$ cat config.mk
export PLATFORM = ihp-sg13g2
export DESIGN_NAME = serial_adder
export DESIGN_NICKNAME = d
export VERILOG_FILES = /design/src/rtl/serial_pkg.sv /design/src/rtl/fulladd.sv /design/src/rtl/serial_adder.sv
export SDC_FILE = /design/constraint.sdc
export NUM_CORES = 1
export LEC_CHECK = 0
export BUFFER_PORTS_ARGS = -buffer_cell sg13g2_buf_1
export CAP_MARGIN = 20
export CORE_ASPECT_RATIO = 1.1
export CORE_UTILIZATION = 40
export CTS_BUF_LIST = sg13g2_buf_4 sg13g2_buf_8 sg13g2_buf_16
export CTS_CLUSTER_SIZE = 8
export DETAILED_ROUTE_END_ITERATION = 8
export SLEW_MARGIN = 15
export SYNTH_ARGS = -nofsm -noshare
export SYNTH_HDL_FRONTEND = slang
export SYNTH_SLANG_ARGS = --single-unit
$ cat constraint.sdc
create_clock -name clk -period 1.81 [get_ports clk]
set_input_delay 0.181 -clock clk [delete_from_list [all_inputs] [get_ports clk]]
set_output_delay 0.181 -clock clk [all_outputs]
set_load 0.02 [all_outputs]
$ cat src/rtl/serial_pkg.sv
// rtl/serial_pkg.sv - shared constants and state encoding for the bit-serial adder
package serial_pkg;

  localparam int DEFAULT_WIDTH = 8;

  typedef enum logic [1:0] {
    ST_IDLE  = 2'd0,
    ST_SHIFT = 2'd1,
    ST_DONE  = 2'd2
  } state_t;

endpackage

$ cat src/rtl/fulladd.sv
// rtl/fulladd.sv - single-bit combinational full adder cell
module fulladd (
  input  logic a,
  input  logic b,
  input  logic cin,
  output logic s,
  output logic cout
);

  assign s    = a ^ b ^ cin;
  assign cout = (a & b) | (cin & (a ^ b));

endmodule

$ cat src/rtl/serial_adder.sv
// rtl/serial_adder.sv - LSB-first bit-serial adder driving one fulladd cell per clock
module serial_adder
  import serial_pkg::*;
#(
  parameter int WIDTH = DEFAULT_WIDTH
) (
  input  logic             clk,
  input  logic             reset,
  input  logic             start,
  input  logic [WIDTH-1:0] a,
  input  logic [WIDTH-1:0] b,
  input  logic             cin,
  output logic             busy,
  output logic             done,
  output logic [WIDTH-1:0] sum,
  output logic             cout
);

  localparam int CW = (WIDTH > 1) ? $clog2(WIDTH) : 1;
  localparam logic [CW-1:0] CNT_LAST = CW'(WIDTH - 1);

  state_t           state;
  logic [WIDTH-1:0] a_sh;
  logic [WIDTH-1:0] b_sh;
  logic             carry;
  logic [CW-1:0]    cnt;
  // Low WIDTH-1 result bits; the top bit comes straight from the adder on the commit edge.
  logic [WIDTH-2:0] acc;

  logic s_bit;
  logic c_bit;

  fulladd fa0 (
    .a    (a_sh[0]),
    .b    (b_sh[0]),
    .cin  (carry),
    .s    (s_bit),
    .cout (c_bit)
  );

  // Control FSM and datapath: capture on start, shift one bit per cycle, commit on the last bit.
  always_ff @(posedge clk) begin
    if (reset) begin
      state <= ST_IDLE;
      busy  <= 1'b0;
      done  <= 1'b0;
      sum   <= '0;
      cout  <= 1'b0;
      a_sh  <= '0;
      b_sh  <= '0;
      carry <= 1'b0;
      cnt   <= '0;
      acc   <= '0;
    end else begin
      done <= 1'b0;
      case (state)
        ST_IDLE, ST_DONE: begin
          if (start) begin
            a_sh  <= a;
            b_sh  <= b;
            carry <= cin;
            cnt   <= '0;
            acc   <= '0;
            state <= ST_SHIFT;
            busy  <= 1'b1;
          end else begin
            state <= ST_IDLE;
            busy  <= 1'b0;
          end
        end
        ST_SHIFT: begin
          acc   <= (WIDTH-1)'({s_bit, acc} >> 1);
          a_sh  <= a_sh >> 1;
          b_sh  <= b_sh >> 1;
          carry <= c_bit;
          cnt   <= cnt + CW'(1);
          if (cnt == CNT_LAST) begin
            sum   <= {s_bit, acc};
            cout  <= c_bit;
            state <= ST_DONE;
            busy  <= 1'b0;
            done  <= 1'b1;
          end
        end
        default: begin
          state <= ST_IDLE;
          busy  <= 1'b0;
        end
      endcase
    end
  end

endmodule
$ cat ihp-sg13g2_excerpts/config.mk
# From ihp-sg13g2/config.mk (excerpt)
# A value set with ?= is a default, which the design's own settings replace.
export DONT_USE_CELLS += \
sg13g2_lgcp_1 \
sg13g2_sighold \
sg13g2_slgcp_1 \
sg13g2_dfrbp_2
export CORE_MARGIN ?= 17.5
export PLACE_DENSITY ?= 0.65
export MIN_ROUTING_LAYER    ?= Metal2
export MAX_ROUTING_LAYER    ?= Metal5
$ cat ihp-sg13g2_excerpts/tech.lef
# From ihp-sg13g2/lef/sg13g2_tech.lef (excerpt)
LAYER Metal1
  TYPE ROUTING ;
  DIRECTION HORIZONTAL ;
  PITCH 0.42 ;
  WIDTH 0.16 ;
END Metal1
LAYER Metal2
  TYPE ROUTING ;
  DIRECTION VERTICAL ;
  PITCH 0.48 ;
  WIDTH 0.20 ;
END Metal2
LAYER Metal3
  TYPE ROUTING ;
  DIRECTION HORIZONTAL ;
  PITCH 0.42 ;
  WIDTH 0.20 ;
END Metal3
LAYER Metal4
  TYPE ROUTING ;
  DIRECTION VERTICAL ;
  PITCH 0.48 ;
  WIDTH 0.20 ;
END Metal4
LAYER Metal5
  TYPE ROUTING ;
  DIRECTION HORIZONTAL ;
  PITCH 0.42 ;
  WIDTH 0.20 ;
END Metal5
# From ihp-sg13g2/lef/sg13g2_stdcell.lef (excerpt)
SITE CoreSite
  CLASS CORE ;
  SIZE 0.48 BY 3.78 ;
END CoreSite
$ cat ihp-sg13g2_excerpts/setRC.tcl
# From ihp-sg13g2/setRC.tcl (excerpt)
# Resistance in kohm and capacitance in pF, per um of wire. Final timing uses extracted values instead.
set_layer_rc -layer Metal2 -resistance 2.53519E-03 -capacitance 1.69121E-04
set_layer_rc -layer Metal3 -resistance 1.54329E-03 -capacitance 1.82832E-04
set_layer_rc -layer Metal4 -resistance 6.31424E-04 -capacitance 1.66454E-04
set_layer_rc -layer Metal5 -resistance 6.84051E-04 -capacitance 8.57431E-05
set_wire_rc -signal -resistance 2.07259E-03 -capacitance 1.73072E-04
set_wire_rc -clock -resistance 2.48603E-03 -capacitance 1.44812E-04
$ cat ihp-sg13g2_excerpts/cells.lib
/* Excerpt of the cell library that the flow read, with its values unchanged. Cells: for some kinds
   of gate, the type with the most total area after synthesis (run 1). Some cells of the worst setup
   path after synthesis (run 1) are included. Delay tables are given for some arcs of that path, cut
   to the rows and columns near its slews and loads. Where several tables fit an arc's edges, the
   slowest sets its delay; tables that set no delay on this path are left out. Everything else is
   left out. */
/* ihp-sg13g2/lib/sg13g2_stdcell_typ_1p20V_25C.lib */
library (sg13g2_stdcell_typ_1p20V_25C) {
  delay_model : table_lookup;
  capacitive_load_unit (1,pf);
  leakage_power_unit : "1pW";
  time_unit : "1ns";
  voltage_unit : "1V";
  nom_temperature : 25;
  nom_voltage : 1.2;
  operating_conditions (sg13g2_stdcell_typ_1p20V_25C) {
    process : 1;
    temperature : 25;
    voltage : 1.2;
  }
  lu_table_template (TIMING_DELAY_7x7ds1) {
    variable_1 : input_net_transition;
    variable_2 : total_output_net_capacitance;
  }
  cell (sg13g2_a22oi_1) {
    area : 10.8486;
    pin (Y) {
      direction : "output";
      function : "!((A1*A2)+(B1*B2))";
      max_capacitance : 0.3;
      timing () {
        related_pin : "A2";
        timing_sense : negative_unate;
        timing_type : combinational;
        when : "(A1 * B1)";
        cell_rise (TIMING_DELAY_7x7ds1) {
          index_1 ("0.0186, 0.0966");
          index_2 ("0.001, 0.0234");
          values ( \
            "0.0613914, 0.19217", \
            "0.0914372, 0.225951" \
          );
        }
      }
    }
    pin (A1) {
      direction : "input";
      capacitance : 0.00310361;
    }
    pin (A2) {
      direction : "input";
      capacitance : 0.00309569;
    }
    pin (B1) {
      direction : "input";
      capacitance : 0.00303787;
    }
    pin (B2) {
      direction : "input";
      capacitance : 0.00301539;
    }
  }
  cell (sg13g2_buf_4) {
    area : 14.5152;
    pin (X) {
      direction : "output";
      function : "A";
      max_capacitance : 1.2;
      timing () {
        related_pin : "A";
        timing_sense : positive_unate;
        timing_type : combinational;
        cell_rise (TIMING_DELAY_7x7ds1) {
          index_1 ("0.0186, 0.0966");
          index_2 ("0.001, 0.0936, 0.156");
          values ( \
            "0.0708627, 0.146472, 0.190494", \
            "0.112562, 0.189354, 0.233147" \
          );
        }
      }
    }
    pin (A) {
      direction : "input";
      capacitance : 0.00370215;
    }
  }
  cell (sg13g2_buf_8) {
    area : 23.5872;
    pin (X) {
      direction : "output";
      function : "A";
      max_capacitance : 2.4;
      timing () {
        related_pin : "A";
        timing_sense : positive_unate;
        timing_type : combinational;
        cell_fall (TIMING_DELAY_7x7ds1) {
          index_1 ("0.0186, 0.0966, 0.174");
          index_2 ("0.001, 0.1872, 0.312");
          values ( \
            "0.0630408, 0.128584, 0.164302", \
            "0.100198, 0.166951, 0.202729", \
            "0.124937, 0.193854, 0.229647" \
          );
        }
      }
    }
    pin (A) {
      direction : "input";
      capacitance : 0.00856578;
    }
  }
  cell (sg13g2_dfrbpq_1) {
    area : 48.9888;
    cell_leakage_power : 510.516;
    pin (Q) {
      direction : "output";
      function : "IQ";
      max_capacitance : 0.3;
      timing () {
        related_pin : "CLK";
        timing_sense : non_unate;
        timing_type : rising_edge;
        cell_rise (TIMING_DELAY_7x7ds1) {
          index_1 ("0.0186, 0.0966");
          index_2 ("0.001, 0.0234, 0.039");
          values ( \
            "0.156312, 0.221556, 0.264872", \
            "0.193883, 0.259702, 0.303134" \
          );
        }
      }
    }
    pin (CLK) {
      direction : "input";
      capacitance : 0.00276968;
    }
    pin (D) {
      direction : "input";
      capacitance : 0.00141962;
    }
    pin (RESET_B) {
      direction : "input";
      capacitance : 0.00508666;
    }
    ff (IQ,IQN) {
      clear : "RESET_B'";
      clocked_on : "CLK";
      next_state : "D";
    }
  }
  cell (sg13g2_mux2_1) {
    area : 18.144;
    cell_leakage_power : 246.339;
    pin (X) {
      direction : "output";
      function : "(!S*A0)+(S*A1)";
      max_capacitance : 0.3;
    }
    pin (A0) {
      direction : "input";
      capacitance : 0.00278055;
    }
    pin (A1) {
      direction : "input";
      capacitance : 0.00288461;
    }
    pin (S) {
      direction : "input";
      capacitance : 0.00505031;
    }
  }
  cell (sg13g2_nor2_1) {
    area : 7.2576;
    cell_leakage_power : 82.9235;
    pin (Y) {
      direction : "output";
      function : "!(A+B)";
      max_capacitance : 0.3;
      timing () {
        related_pin : "B";
        timing_sense : negative_unate;
        timing_type : combinational;
        cell_fall (TIMING_DELAY_7x7ds1) {
          index_1 ("0.0186, 0.0966, 0.174");
          index_2 ("0.001, 0.0234");
          values ( \
            "0.0219387, 0.0737406", \
            "0.0431965, 0.119781", \
            "0.0545436, 0.154157" \
          );
        }
      }
    }
    pin (A) {
      direction : "input";
      capacitance : 0.00304068;
    }
    pin (B) {
      direction : "input";
      capacitance : 0.00291906;
    }
  }
  cell (sg13g2_nor2_2) {
    area : 10.8864;
    pin (Y) {
      direction : "output";
      function : "!(A+B)";
      max_capacitance : 0.3;
      timing () {
        related_pin : "A";
        timing_sense : negative_unate;
        timing_type : combinational;
        cell_fall (TIMING_DELAY_7x7ds1) {
          index_1 ("0.0186, 0.0966");
          index_2 ("0.001, 0.0234");
          values ( \
            "0.0236448, 0.0508169", \
            "0.0488899, 0.091966" \
          );
        }
      }
    }
    pin (A) {
      direction : "input";
      capacitance : 0.00580332;
    }
    pin (B) {
      direction : "input";
      capacitance : 0.00560432;
    }
  }
}
# After elaboration in Yosys (flattened, before gate mapping)
# Index checks and enable logic that the tools add are counted.
[classes] addsub=1 mul=0 div=0 n_lt_le_gt_ge=0 n_eq_ne=5 n_shift=0 n_mux=17 bitwise_logic=6 n_reduce_logical=6
[op_table] operator="one-hot mux 8 bit (2 select lines)" count=2
[op_table] operator="2-to-1 mux 8 bit" count=2
[op_table] operator="one-hot mux 7 bit (2 select lines)" count=1
[op_table] operator="2-to-1 mux 7 bit" count=1
[op_table] operator="one-hot mux 3 bit (2 select lines)" count=1
[op_table] operator="2-to-1 mux 1 bit" count=5
[op_table] operator="inequality test 2 bit, second input constant" count=2
[op_table] operator="one-hot mux 1 bit (2 select lines)" count=2
[op_table] operator="one-hot mux 2 bit (2 select lines)" count=1
[op_table] operator="AND reduction 2 bit" count=2
[op_table] operator="OR reduction 2 bit" count=2
[op_table] operator="adder 3 x 1 -> 3 bit, second input constant" count=1
[op_table] operator="== test 3 bit, second input constant" count=1
[op_table] operator="2-to-1 mux 3 bit" count=1
[op_table] operator="bitwise AND 1 bit" count=2
[op_table] operator="== test 2 x 1 -> 1 bit, second input constant" count=1
[op_table] operator="== test 2 bit, second input constant" count=1
[op_table] operator="logical NOT 2 bit" count=1
[op_table] operator="2-to-1 mux 2 bit" count=1
[op_table] operator="nonzero test 2 bit" count=1
[op_table] operator="bitwise XOR 1 bit" count=2
[op_table] operator="inverter 1 bit" count=1
[op_table] operator="bitwise OR 1 bit" count=1
[word_totals] reg_bits=40 latch_bits=0 ram_bits=0 rom_bits=0 output_inout_bits=11 n_memories=0

# Logic depth before layout (Yosys ltp)
# Gate-level depths: netlist (run 1).
[logic_depth] ltp_word=4 ltp_mapped=6 ltp_nobuf=4

# Hierarchy
# From an unflattened synthesis (run 1), not the netlist that was laid out.
[unflattened] hier_cells=213 area_unflattened_um2=3652.4
[by_module_without_submodules] module="serial_adder" instances=1 cells_each=208 area_each_um2=3599.8 seq_area_each_um2=1910.6
[by_module_without_submodules] module="fulladd" instances=1 cells_each=5 area_each_um2=52.6 seq_area_each_um2=0.0

# Worst setup path before layout (run 1)
# No wires, ideal clock.
[synth_timing] path_kind="reg2reg" start="register state[0]" end="register cnt[2]" setup_ps=124 arrival_time_ps=736 required_time_ps=1686 setup_slack_ps=950 stages_incl_launch_ff=7 n_path_buf=2 synth_period_minus_slack_ps=860 cell_sequence="dfrbpq_1 > nor2b_1 > buf_4 > nor2_2 > buf_8 > a22oi_1 > nor2_1"
[synth_between] elab_chain_len=4 word_cells_on_any_way=8 cone_classes="eq/ne: 3; mux: 1; reduce/logical: 4"
[synth_lines] item="start, declared" line="serial_adder.sv:22" text="state_t state;"
[synth_lines] item="start signal, assigned" line="serial_adder.sv:44" text="state <= ST_IDLE;"
[synth_lines] item="start signal, assigned" line="serial_adder.sv:64" text="state <= ST_SHIFT;"
[synth_lines] item="start signal, assigned" line="serial_adder.sv:67" text="state <= ST_IDLE;"
[synth_lines] item="== test 2 bit / logical NOT 2 bit (equally long branches)" line="serial_adder.sv:56" text="case (state)"
[synth_lines] item="OR reduction 2 bit" line="serial_adder.sv:56"
[synth_lines] item="inequality test 2 bit (no line) / nonzero test 2 bit (equally long branches)"
[synth_lines] item="AND reduction 2 bit (no line)"
[synth_lines] item="end signal, assigned" line="serial_adder.sv:76" text="cnt <= cnt + CW'(1);"
[synth_lines] item="end, declared" line="serial_adder.sv:26" text="logic [CW-1:0] cnt;"
# Parallel ways exist; a longest one is shown, timed or not.
# A chain may end at the register's enable or synchronous reset.

# Final worst setup path (run 1)
[layout_timing] start="register state[0]" end="register acc[2]"
[layout_between] elab_chain_len=4 word_cells_on_any_way=8 cone_classes="eq/ne: 3; mux: 1; reduce/logical: 4"
[layout_lines] item="== test 2 bit / logical NOT 2 bit (equally long branches)" line="serial_adder.sv:56"
[layout_lines] item="OR reduction 2 bit" line="serial_adder.sv:56"
[layout_lines] item="inequality test 2 bit (no line) / nonzero test 2 bit (equally long branches)"
[layout_lines] item="AND reduction 2 bit (no line)"
[layout_lines] item="end signal, assigned" line="serial_adder.sv:72" text="acc <= (WIDTH-1)'({s_bit, acc} >> 1);"
[layout_lines] item="end, declared" line="serial_adder.sv:28" text="logic [WIDTH-2:0] acc;"
# Parallel ways exist; a longest one is shown, timed or not.

# Use of the excerpt's cells after synthesis (run 1)
[synth_cell_usage] cell_type="dfrbpq_1" count=39 area_um2=1910.6
[synth_cell_usage] cell_type="nor2_1" count=44 area_um2=319.3
[synth_cell_usage] cell_type="mux2_1" count=14 area_um2=254.0
[synth_cell_usage] cell_type="buf_8" count=5 area_um2=117.9
[synth_cell_usage] cell_type="a22oi_1" count=10 area_um2=108.5
[synth_cell_usage] cell_type="buf_4" count=2 area_um2=29.0
[synth_cell_usage] cell_type="nor2_2" count=2 area_um2=21.8
[synth_cell_usage] cell_type="types not in the excerpt (16)" count=68 area_um2=673.1
[synth_cell_usage] cell_type="total" count=184 area_um2=3434.3

# Slew, load and delay along the worst setup path after synthesis (run 1)
# No wires, ideal clock.
[synth_launch] path_kind="reg2reg" launch_clock_arrival_ns=0.0000
[synth_arcs] cell_type="dfrbpq_1" pins="CLK -> Q" edges="rise -> rise" input_slew_ns=0.0000 output_load_pF=0.0338 cell_delay_ns=0.2414 out_arrival_ns=0.2414
[synth_arcs] cell_type="nor2b_1" pins="B_N -> Y" edges="rise -> rise" input_slew_ns=0.1449 output_load_pF=0.0039 cell_delay_ns=0.1357 out_arrival_ns=0.3771
[synth_arcs] cell_type="buf_4" pins="A -> X" edges="rise -> rise" input_slew_ns=0.0522 output_load_pF=0.0280 cell_delay_ns=0.1110 out_arrival_ns=0.4881
[synth_arcs] cell_type="nor2_2" pins="A -> Y" edges="rise -> fall" input_slew_ns=0.0458 output_load_pF=0.0146 cell_delay_ns=0.0523 out_arrival_ns=0.5404
[synth_arcs] cell_type="buf_8" pins="A -> X" edges="fall -> fall" input_slew_ns=0.0384 output_load_pF=0.0292 cell_delay_ns=0.0825 out_arrival_ns=0.6229
[synth_arcs] cell_type="a22oi_1" pins="A2 -> Y" edges="fall -> rise" input_slew_ns=0.0271 output_load_pF=0.0030 cell_delay_ns=0.0764 out_arrival_ns=0.6992
[synth_arcs] cell_type="nor2_1" pins="B -> Y" edges="rise -> fall" input_slew_ns=0.0686 output_load_pF=0.0014 cell_delay_ns=0.0369 out_arrival_ns=0.7361
[synth_path_end] arrival_time_ns=0.7361 required_time_ns=1.6862 setup_slack_ns=0.9501

==> results of run 1 <==
-- synthesized netlist by cell type --
library cell   n  area, um2
nand3_1        1       9.07
a21oi_2        8        116
nand3b_1       2       25.4
nand2b_2       1       14.5
nand2_1       13       94.3
nor2b_1        1       9.07
buf_4          2       29.0
or2_1          1       9.07
buf_8          5        118
nor3_1        14        127
o21ai_1        1       9.07
a21oi_1        7       63.5
dfrbpq_1      39       1910
xnor2_1        3       43.5
nor2_1        44        319
nand2_2        8       87.1
mux2_1        14        254
a22oi_1       10        108
nor2b_2        1       12.7
buf_2          1       9.07
buf_1          5       36.3
tiehi          1       7.26
nor2_2         2       21.8
-- metrics by stage --
step                cell area, um2  utilization [%]  std cells  setup slack, ns  hold slack (ns)
floorplan                     3710                -        222            0.950            0.280
global placement              3840             46.3        254            0.701            0.288
detailed placement            3840             46.3        254            0.707            0.290
CTS                           3980             48.0        264            0.693            0.130
global route                  3980             48.0        264            0.594            0.124
finish                        3980             48.0        264            0.696            0.135
-- cells by family (layout without fill, tap and decap cells) --
group                     after synthesis  in the layout
AOI/OAI and AO/OA                      26             26
xor gates and xnor gates                3              3
buffers and inverters                  13             55
DFF                                    39             39
muxes                                  14             14
other                                   1             39
and+or+nand+nor                        88             88
-- sequential cells by signal, summed over array words and instances, names as in the netlist --
signal / flops
state: 2
acc: 7
a_sh: 8
b_sh: 8
sum: 8
cout: 1
done: 1
carry: 1
cnt: 3
-- layout make-up --
type | count | area (um2) | share of cell area, %
timing repair buffer | 45 | 327 | 8.20
tie | 39 | 283 | 7.11
clock inverter | 1 | 5.44 | 0.137
sequential | 39 | 1910 | 48.0
multi-input combinational | 131 | 1320 | 33.3
clock buffer | 9 | 131 | 3.28
-- routing by layer --
metal,track usage [%],vias up,routed length (um)
Metal5,0,-,0
Metal1,-,771,-
Metal4,0,0,23
Metal2,12.3,578,2980
Metal3,7.26,6,2300
-- worst max-delay path, delay by kind of cell (launching register included) --
kind | cells | cell delay, ns
simple gates | 3 | 0.48
flops | 1 | 0.23
buf+inv | 1 | 0.17
compound gates | 1 | 0.11
-- worst paths after layout --
| kind | startpoint | endpoint | slack (ns) |
|---|---|---|---|
| max | state[0]$_SDFFE_PP0P_ | acc[2]$_SDFFE_PP0P_ | 0.70 |
| min | reset | cout$_SDFFE_PP0P_ | 0.14 |
| max reg2reg | state[0]$_SDFFE_PP0P_ | acc[2]$_SDFFE_PP0P_ | 0.70 |
| min reg2reg | cout$_SDFFE_PP0P_ | cout$_SDFFE_PP0P_ | 0.30 |
-- power breakdown --
part	switching [uW]	total [uW]	internal, uW
Sequential	16.0	1230	1210
Clock	194	378	184
Combinational	76.3	136	59.8
==> run metrics, run 1 <==
outcome finished, final reports clean; unique cell type count in the Yosys netlist 23; die area 0.0163 mm2; post-synthesis xor/xnor area fraction 1.27%; row cnt 25; PortBufs 30; die width 123 um; Final min period 1.11 ns; syn avg cell area 18.7 um2; Post-CTS Setup Bufs 0; Tcrit/Tclk final 61.6%; CP Capture Type register; CP Launch Type register; Setup Skew 0.00586 ns; maxcap violations 0; setup TNS 0 ns; PwrDens 438 mW/mm2; CTS HTree Levels 3; Top Ports 31; mux cell area share after synthesis 7.40%; CTS Buf Count 9; vias in the first global route 1,408; tap cells 0; clock sinks 39; Setup CP Type reg2reg; synthesized area 0.00343 mm2; Power Total 1740 uW; ant diodes 0; final WL 5300 um; CTS tree done; # hold bufs at CTS 0; Post-Synthesis Cells 184; Slew Limit Fails 0; Post-DP HPWL 4000 um; Finish-stage setup viols 0; Via density 5.13; reg2reg path depth 5; Vias 1,355; final net count 285; initial core utilization 41.4%; Hold Crit Class in2reg; WL/cell 20.1 um; Die Y 132 um; share of cells above drive strength 1 11.0%; Fin. Hold Viols 0; max-fanout violation count 0; Core Area 0.00830 mm2; maximum fanout along the worst path 8; leak pwr 0.282 uW; total track usage 4.71%; Worst-Skew Late Latency 0.23 ns; CP max stage delay 0.28 ns; area grow syn2layout 15.9%; Root Buffer buf_4; Synth Warn # 1; crit path max-delay cell type nor2b_1; Worst-path clk slew 0.04 ns; simple-gate area share of the yosys netlist 21.2%; initial antenna violation count 0; Peak VDD IR 5.90 mV; Worst Path Required 1.91 ns; most frequent cells in the layout buf_1, nor2_1, dfrbpq_1, tiehi; pin count of the biggest net entering global routing 9; worst hold stages 2; Fmax 898 MHz; post_cts resized 0; # fillers 506; Arr. time, crit path 1.22 ns; Bufs on Longest Clock Path 2; post-route ant nets 0; Critical Path, Cell by Cell nor2b_1, nor2_2, buf_1, a22oi_1, nor2_1; residual DRC count 0; Yosys reg bits 39; initial DRC count 58; largest family of logic cells by synthesized area simple AND/OR/NAND/NOR gates; most common cell after layout, fill and taps aside buf_1; Slew HR 89.5%; global-route wire length before repair 8510 um; drt pass-1 iters 3; Placer Congestion 0.468; Overflow after GRT 0; worst-margin pin slew 0.262 ns; Seq/Total Area, Yosys 55.6%; RSZ-0062 raised after global routing false; Compound-Gate Fraction of Synth Area 8.65%
Note: power is estimated with default switching activity, not from simulation.
==> run 2: changes to the inputs <==
==> constraint.sdc (replaced) <==
create_clock -name clk -period 0.93 [get_ports clk]
set_input_delay 0.093 -clock clk [delete_from_list [all_inputs] [get_ports clk]]
set_output_delay 0.093 -clock clk [all_outputs]
set_load 0.02 [all_outputs]
==> run 2 against run 1 <==
Worst hold slack got worse by 0.096 ns. Critical endpoint is now a_sh[5]$_SDFFE_PP0P_. Maximum frequency increased by 28%. Cell area increased by 4.3%. Clock-buffer cell count unchanged. Wire length increased by 5.0%. Core utilization increased by 2.1 points. Clock power increased by 91%. Critical path depth unchanged. Non-clock buffer count increased by 14. Via count increased by 3.0%. Largest cell class unchanged. Register-to-register slack got worse by 0.63 ns.
==> run metrics, run 2 (same netlist as run 1, synthesis figures left out) <==
outcome finished, final reports clean (unchanged); Placer Congestion 0.462 (was 0.468); Fmax 1150 MHz (was 898 MHz); internal power 2860 uW (was 1460 uW); PwrDens 823 mW/mm2 (was 438 mW/mm2); row cnt 25 (unchanged); final net count 299 (was 285); Slew HR 93.8% (was 89.5%); worst hold stages 2 (unchanged); sw frac 16.2% (was 16.4%); post-route cell area 0.00415 mm2 (was 0.00398 mm2); vias in the first global route 1,570 (was 1,408); pin count of the biggest net entering global routing 9 (unchanged); die area 0.0163 mm2 (unchanged); WL/cell 20.0 um (was 20.1 um); Overflow after GRT 0 (unchanged); Setup Skew 0.00400 ns (was 0.00586 ns); r2r endpoint a_sh[5]$_SDFFE_PP0P_ (was acc[2]$_SDFFE_PP0P_); area grow syn2layout 20.9% (was 15.9%); total track usage 5.07% (was 4.71%); placed inst area 0.00398 mm2 (was 0.00384 mm2); Worst Hold Path EP b_sh[1]$_SDFFE_PP0P_ (was cout$_SDFFE_PP0P_); initial DRC count 89 (was 58); die width 123 um (unchanged); Tcrit/Tclk final 93.5% (was 61.6%); most frequent cells in the layout buf_1, nor2_1, dfrbpq_1, tiehi (unchanged); Post-DP HPWL 4270 um (was 4000 um); Arr. time, crit path 0.97 ns (was 1.22 ns); Worst Hold Launch reset (unchanged); CTS HTree Levels 3 (unchanged); ant diodes 0 (unchanged); post-route ant nets 0 (unchanged); Sw Pwr 554 uW (was 287 uW); max-fanout violation count 0 (unchanged); Vias 1,396 (was 1,355); # hold bufs at CTS 0 (unchanged); Die Y 132 um (unchanged); clock network power share 21.1% (was 21.7%); Top Ports 31 (unchanged); share of cells above drive strength 1 15.1% (was 11.0%); Setup CP Type reg2reg (unchanged); worst-margin pin slew 0.155 ns (was 0.262 ns); CP Capture Type register (unchanged); Slew Limit Fails 0 (unchanged); sequential cell area 0.00191 mm2 (unchanged); DP Cell Count 265 (was 254); Worst-path clk slew 0.04 ns (about the same); most common cell after layout, fill and taps aside buf_1 (unchanged); biggest registers after layout a_sh: 8 flops, b_sh: 8 flops, sum: 8 flops (unchanged); R2R Setup Slk 0.06 ns (was 0.70 ns); Peak VDD IR 4.31 mV (was 5.90 mV); initial antenna violation count 0 (unchanged); leak pwr 0.273 uW (was 0.282 uW); reg2reg path depth 5 (unchanged); final WL 5570 um (was 5300 um); initial core utilization 41.4% (unchanged); setup TNS 0 ns (unchanged); Worst-Skew Late Latency 0.23 ns (about the same); CTS tree done (unchanged); Finish-stage setup viols 0 (unchanged); Final min period 0.869 ns (was 1.11 ns); Gate power share 9.0% (was 7.8%); CP Launch Type register (unchanged); sequential share of power 69.9% (was 70.5%); drt pass-1 iters 4 (was 3); Bufs on Longest Clock Path 2 (unchanged); clock sinks 39 (unchanged); RSZ-0062 raised after global routing true (was false); Core Area 0.00830 mm2 (unchanged); multi-input logic area 0.00133 mm2 (was 0.00132 mm2); r2r startpoint state[0]$_SDFFE_PP0P_ (unchanged); Via density 5.02 (was 5.13); # fillers 496 (was 506); Fin. Hold Viols 0 (unchanged); global-route wire length before repair 9020 um (was 8510 um); maximum fanout along the worst path 8 (unchanged); Worst Path Required 1.03 ns (was 1.91 ns); residual DRC count 0 (unchanged); PortBufs 30 (unchanged); Hold Crit Class in2reg (unchanged); tap cells 0 (unchanged); maxcap violations 0 (unchanged); Root Buffer buf_4 (unchanged); Cell Count, Final, Fillers Out 278 (was 264); CTS Buf Count 9 (unchanged)
[run 2: changes by cell type in the layout (fill, tap and decap cells not counted)]
cell | previous run | this run
buf_1 | 45 | 47
buf_2 | 0 | 7
buf_4 | 9 | 12
buf_8 | 0 | 2
nor2b_1 | 1 | 0
nor2b_2 | 1 | 2
[run 2: layout make-up]
class	instances	area share [%]
Sequential cell	39	46.0
Multi-Input combinational cell	131	32.0
Timing Repair Buffer	59	11.9
Tie cell	39	6.82
Clock buffer	9	3.15
Clock inverter	1	0.131
[run 2: worst max-delay path by stage]
stage                                  endpoint                  start  depth (start not counted)  slack, ns
final                      a_sh[5]$_SDFFE_PP0P_  state[0]$_SDFFE_PP0P_                          5       0.06
after global routing       a_sh[5]$_SDFFE_PP0P_  state[0]$_SDFFE_PP0P_                          5      -0.02
after CTS                 state[0]$_SDFFE_PP0P_  state[0]$_SDFFE_PP0P_                          5       0.01
after detailed placement   b_sh[4]$_SDFFE_PP0P_  state[0]$_SDFFE_PP0P_                          5       0.05
after global placement      sum[6]$_SDFFE_PP0P_    cnt[1]$_SDFFE_PP0P_                          5       0.05
after floorplan             cnt[2]$_SDFFE_PP0P_  state[0]$_SDFFE_PP0P_                          6       0.07
[run 2: per-layer routing]
layer   up-vias  global-route usage, %  routed length [um]
Metal1      796                      -                   -
Metal2      587                   13.6                3150
Metal3       13                   7.50                2330
Metal4        0                      0                  84
Metal5        -                      0                   0
[run 2: critical path, stage by stage (launching register included)]
cell and delay [ns]:
dfrbpq_1 0.21, nor2b_2 0.10, buf_4 0.16, mux2_1 0.17, nor2_1 0.06, nor3_1 0.05
[run 2: power groups by stage]
stage / combinational, uW / sequential, uW / clock, uW
6_report: 307 / 2390 / 721
5_1_grt: 347 / 2390 / 823
4_1_cts: 303 / 2390 / 758
3_5_place_dp: 300 / 2420 / 0
3_3_place_gp: 298 / 2410 / 0
2_1_floorplan: 234 / 2410 / 0
[run 2: through the flow]
stage / hold slack [ns] / util, % / total power [uW] / setup slack (ns)
detailed placement: 0.274 / 48.0 / 2720 / 0.0472
global placement: 0.280 / 48.0 / 2710 / 0.0538
floorplan: 0.221 / - / 2650 / 0.0701
global route: 0.0306 / 50.0 / 3560 / -0.0203
CTS: 0.0256 / 49.6 / 3450 / 0.0136
finish: 0.0394 / 50.0 / 3420 / 0.0609
[run 2: timing repair]
item	CTS	global route
setup endpoints to repair	0	30
gates resized for setup	0	3
setup buffers	0	3
==> run 3: changes to the inputs <==
--- a/config.mk
+++ b/config.mk
@@ -8,10 +8,11 @@
 export BUFFER_PORTS_ARGS = -buffer_cell sg13g2_buf_1
 export CAP_MARGIN = 20
 export CORE_ASPECT_RATIO = 1.1
-export CORE_UTILIZATION = 40
+export CORE_UTILIZATION = 50
 export CTS_BUF_LIST = sg13g2_buf_4 sg13g2_buf_8 sg13g2_buf_16
 export CTS_CLUSTER_SIZE = 8
 export DETAILED_ROUTE_END_ITERATION = 8
+export PLACE_DENSITY = 0.76
 export SLEW_MARGIN = 15
 export SYNTH_ARGS = -nofsm -noshare
 export SYNTH_HDL_FRONTEND = slang
==> run 3 against run 2 <==
Via count up 0.86%. Maximum frequency grew 1.6%. Cell count down 1.1%. Critical path type unchanged.
==> run metrics, run 3 (same netlist as run 1, synthesis figures left out) <==
Worst Slack Setup Final 0.0747 ns (was 0.0609 ns); CTS Buf Count 9 (unchanged); Vias 1,408 (was 1,396); Root Buffer buf_4 (unchanged); post-route ant nets 0 (unchanged); final net count 296 (was 299); Slew HR 93.6% (was 93.8%); CP Capture Type register (unchanged); Final min period 0.855 ns (was 0.869 ns); Bufs on Longest Clock Path 2 (unchanged); Fmax 1170 MHz (was 1150 MHz); area grow syn2layout 21.1% (was 20.9%); Post-Route Utilization 63.5% (was 50.0%); Worst-Skew Late Latency 0.22 ns (was 0.23 ns); final WL 5290 um (was 5570 um); Die Y 122 um (was 132 um); Setup CP Type reg2reg (unchanged); leak pwr 0.165 uW (was 0.273 uW); biggest registers after layout a_sh: 8 flops, b_sh: 8 flops, sum: 8 flops (unchanged); clock sinks 39 (unchanged); maximum fanout along the worst path 7 (was 8); worst-margin pin slew 0.161 ns (was 0.155 ns); Top Ports 31 (unchanged); Core Area 0.00655 mm2 (was 0.00830 mm2); initial core utilization 52.5% (was 41.4%); Via density 5.12 (was 5.02); global-route wire length before repair 8850 um (was 9020 um); die width 114 um (was 123 um); max-fanout violation count 0 (unchanged); Finish-stage setup viols 0 (unchanged); PwrDens 823 mW/mm2 (about the same); pre-CTS WS -0.0104 ns (was 0.0472 ns); Post-DP HPWL 4060 um (was 4270 um); pin count of the biggest net entering global routing 9 (unchanged); row cnt 22 (was 25); maxcap violations 0 (unchanged); Critical Path, Cell by Cell nand2b_2, buf_2, nor2_1, o21ai_1, a21oi_1 (was nor2b_2, buf_4, mux2_1, nor2_1, nor3_1); DP Cell Count 262 (was 265); residual DRC count 0 (unchanged); vias in the first global route 1,532 (was 1,570); outcome finished, final reports clean (unchanged); ant diodes 0 (unchanged); Slew Limit Fails 0 (unchanged); Hold Crit Class in2reg (unchanged); Placer Congestion 0.453 (was 0.462); initial DRC count 39 (was 89); most frequent cells in the layout nor2_1, buf_1, tiehi (was buf_1, nor2_1, dfrbpq_1, tiehi); Arr. time, crit path 0.95 ns (was 0.97 ns); Cell Count, Final, Fillers Out 275 (was 278); initial antenna violation count 0 (unchanged); Worst Path Required 1.02 ns (was 1.03 ns); Worst-path clk slew 0.04 ns (about the same); # hold bufs at CTS 0 (unchanged); Fin. Hold Viols 0 (unchanged); Tcrit/Tclk final 92.0% (was 93.5%); PortBufs 30 (unchanged); CTS HTree Levels 3 (unchanged); die area 0.0139 mm2 (was 0.0163 mm2); Overflow after GRT 0 (unchanged); CP max stage delay 0.19 ns (was 0.21 ns); total track usage 5.82% (was 5.07%); WL/cell 19.2 um (was 20.0 um); CP Launch Type register (unchanged); Peak VDD IR 10.4 mV (was 4.31 mV); CTS tree done (unchanged); RSZ-0062 raised after global routing true (unchanged); Setup Skew 0.00394 ns (was 0.00400 ns); # fillers 353 (was 496); tap cells 0 (unchanged); drt pass-1 iters 4 (unchanged); crit path max-delay cell type dfrbpq_1 (unchanged); share of cells above drive strength 1 16.4% (was 15.1%)
## run 3: cell count changes in the layout (fill, tap and decap cells not counted), sizes merged
cell,before,now
buf,68,65
## run 3: power breakdown
part | switching [uW] | internal, uW
Sequential | 30.2 | 2360
Clock | 362 | 357
Combinational | 162 | 148
Total | 554 | 2870
## run 3: routing by layer
metal   vias up  global-route usage, %  routed length [um]
Metal1      790                      -                   -
Metal2      611                   14.9                2930
Metal3        7                   9.06                2310
Metal4        0                      0                  54
Metal5        -                      0                   0
## run 3: worst max-delay path, delay by kind of cell (launching register included)
family	cells	cell delay [ns]
AO/OA/AOI/OAI	2	0.16
flip-flops	1	0.19
AND/OR/NAND/NOR	2	0.25
buffers and inverters	1	0.13
## run 3: final timing paths
path         cells after the start              endpoint                   from  slack (ns)
max                              5   cnt[1]$_SDFFE_PP0P_  state[1]$_SDFFE_PP0P_        0.07
min                              3  a_sh[7]$_SDFFE_PP0P_                   a[7]        0.06
min reg2reg                      2     cout$_SDFFE_PP0P_      cout$_SDFFE_PP0P_        0.29
max reg2reg                      5   cnt[1]$_SDFFE_PP0P_  state[1]$_SDFFE_PP0P_        0.07
## run 3: timing repair
| item | in CTS | in global routing |
|---|---|---|
| pin swaps | 0 | 2 |
| setup buffers | 0 | 3 |
| setup endpoints to repair | 7 | 26 |
| gates resized for setup | 1 | 10 |
## run 3: per-stage QoR
| stage | hold slack [ns] | TNS [ns] | total power (uW) | instance area (um2) |
|---|---|---|---|---|
| 2_1_floorplan | 0.221 | 0 | 2650 | 3710 |
| 3_5_place_dp | 0.286 | -0.0194 | 2700 | 3950 |
| 4_1_cts | 0.0496 | 0 | 3420 | 4090 |
| 5_1_grt | 0.0592 | 0 | 3550 | 4160 |
| 3_3_place_gp | 0.283 | 0 | 2700 | 3950 |
| 6_report | 0.0617 | 0 | 3420 | 4160 |
## run 3: final cells by class
type	count	area, um2	area share, %
Tie cell	39	283	6.81
Timing Repair Buffer	56	495	11.9
Sequential cell	39	1910	46.0
Clock inverter	1	5.44	0.131
Multi-Input combinational cell	131	1330	32.0
Clock buffer	9	131	3.14
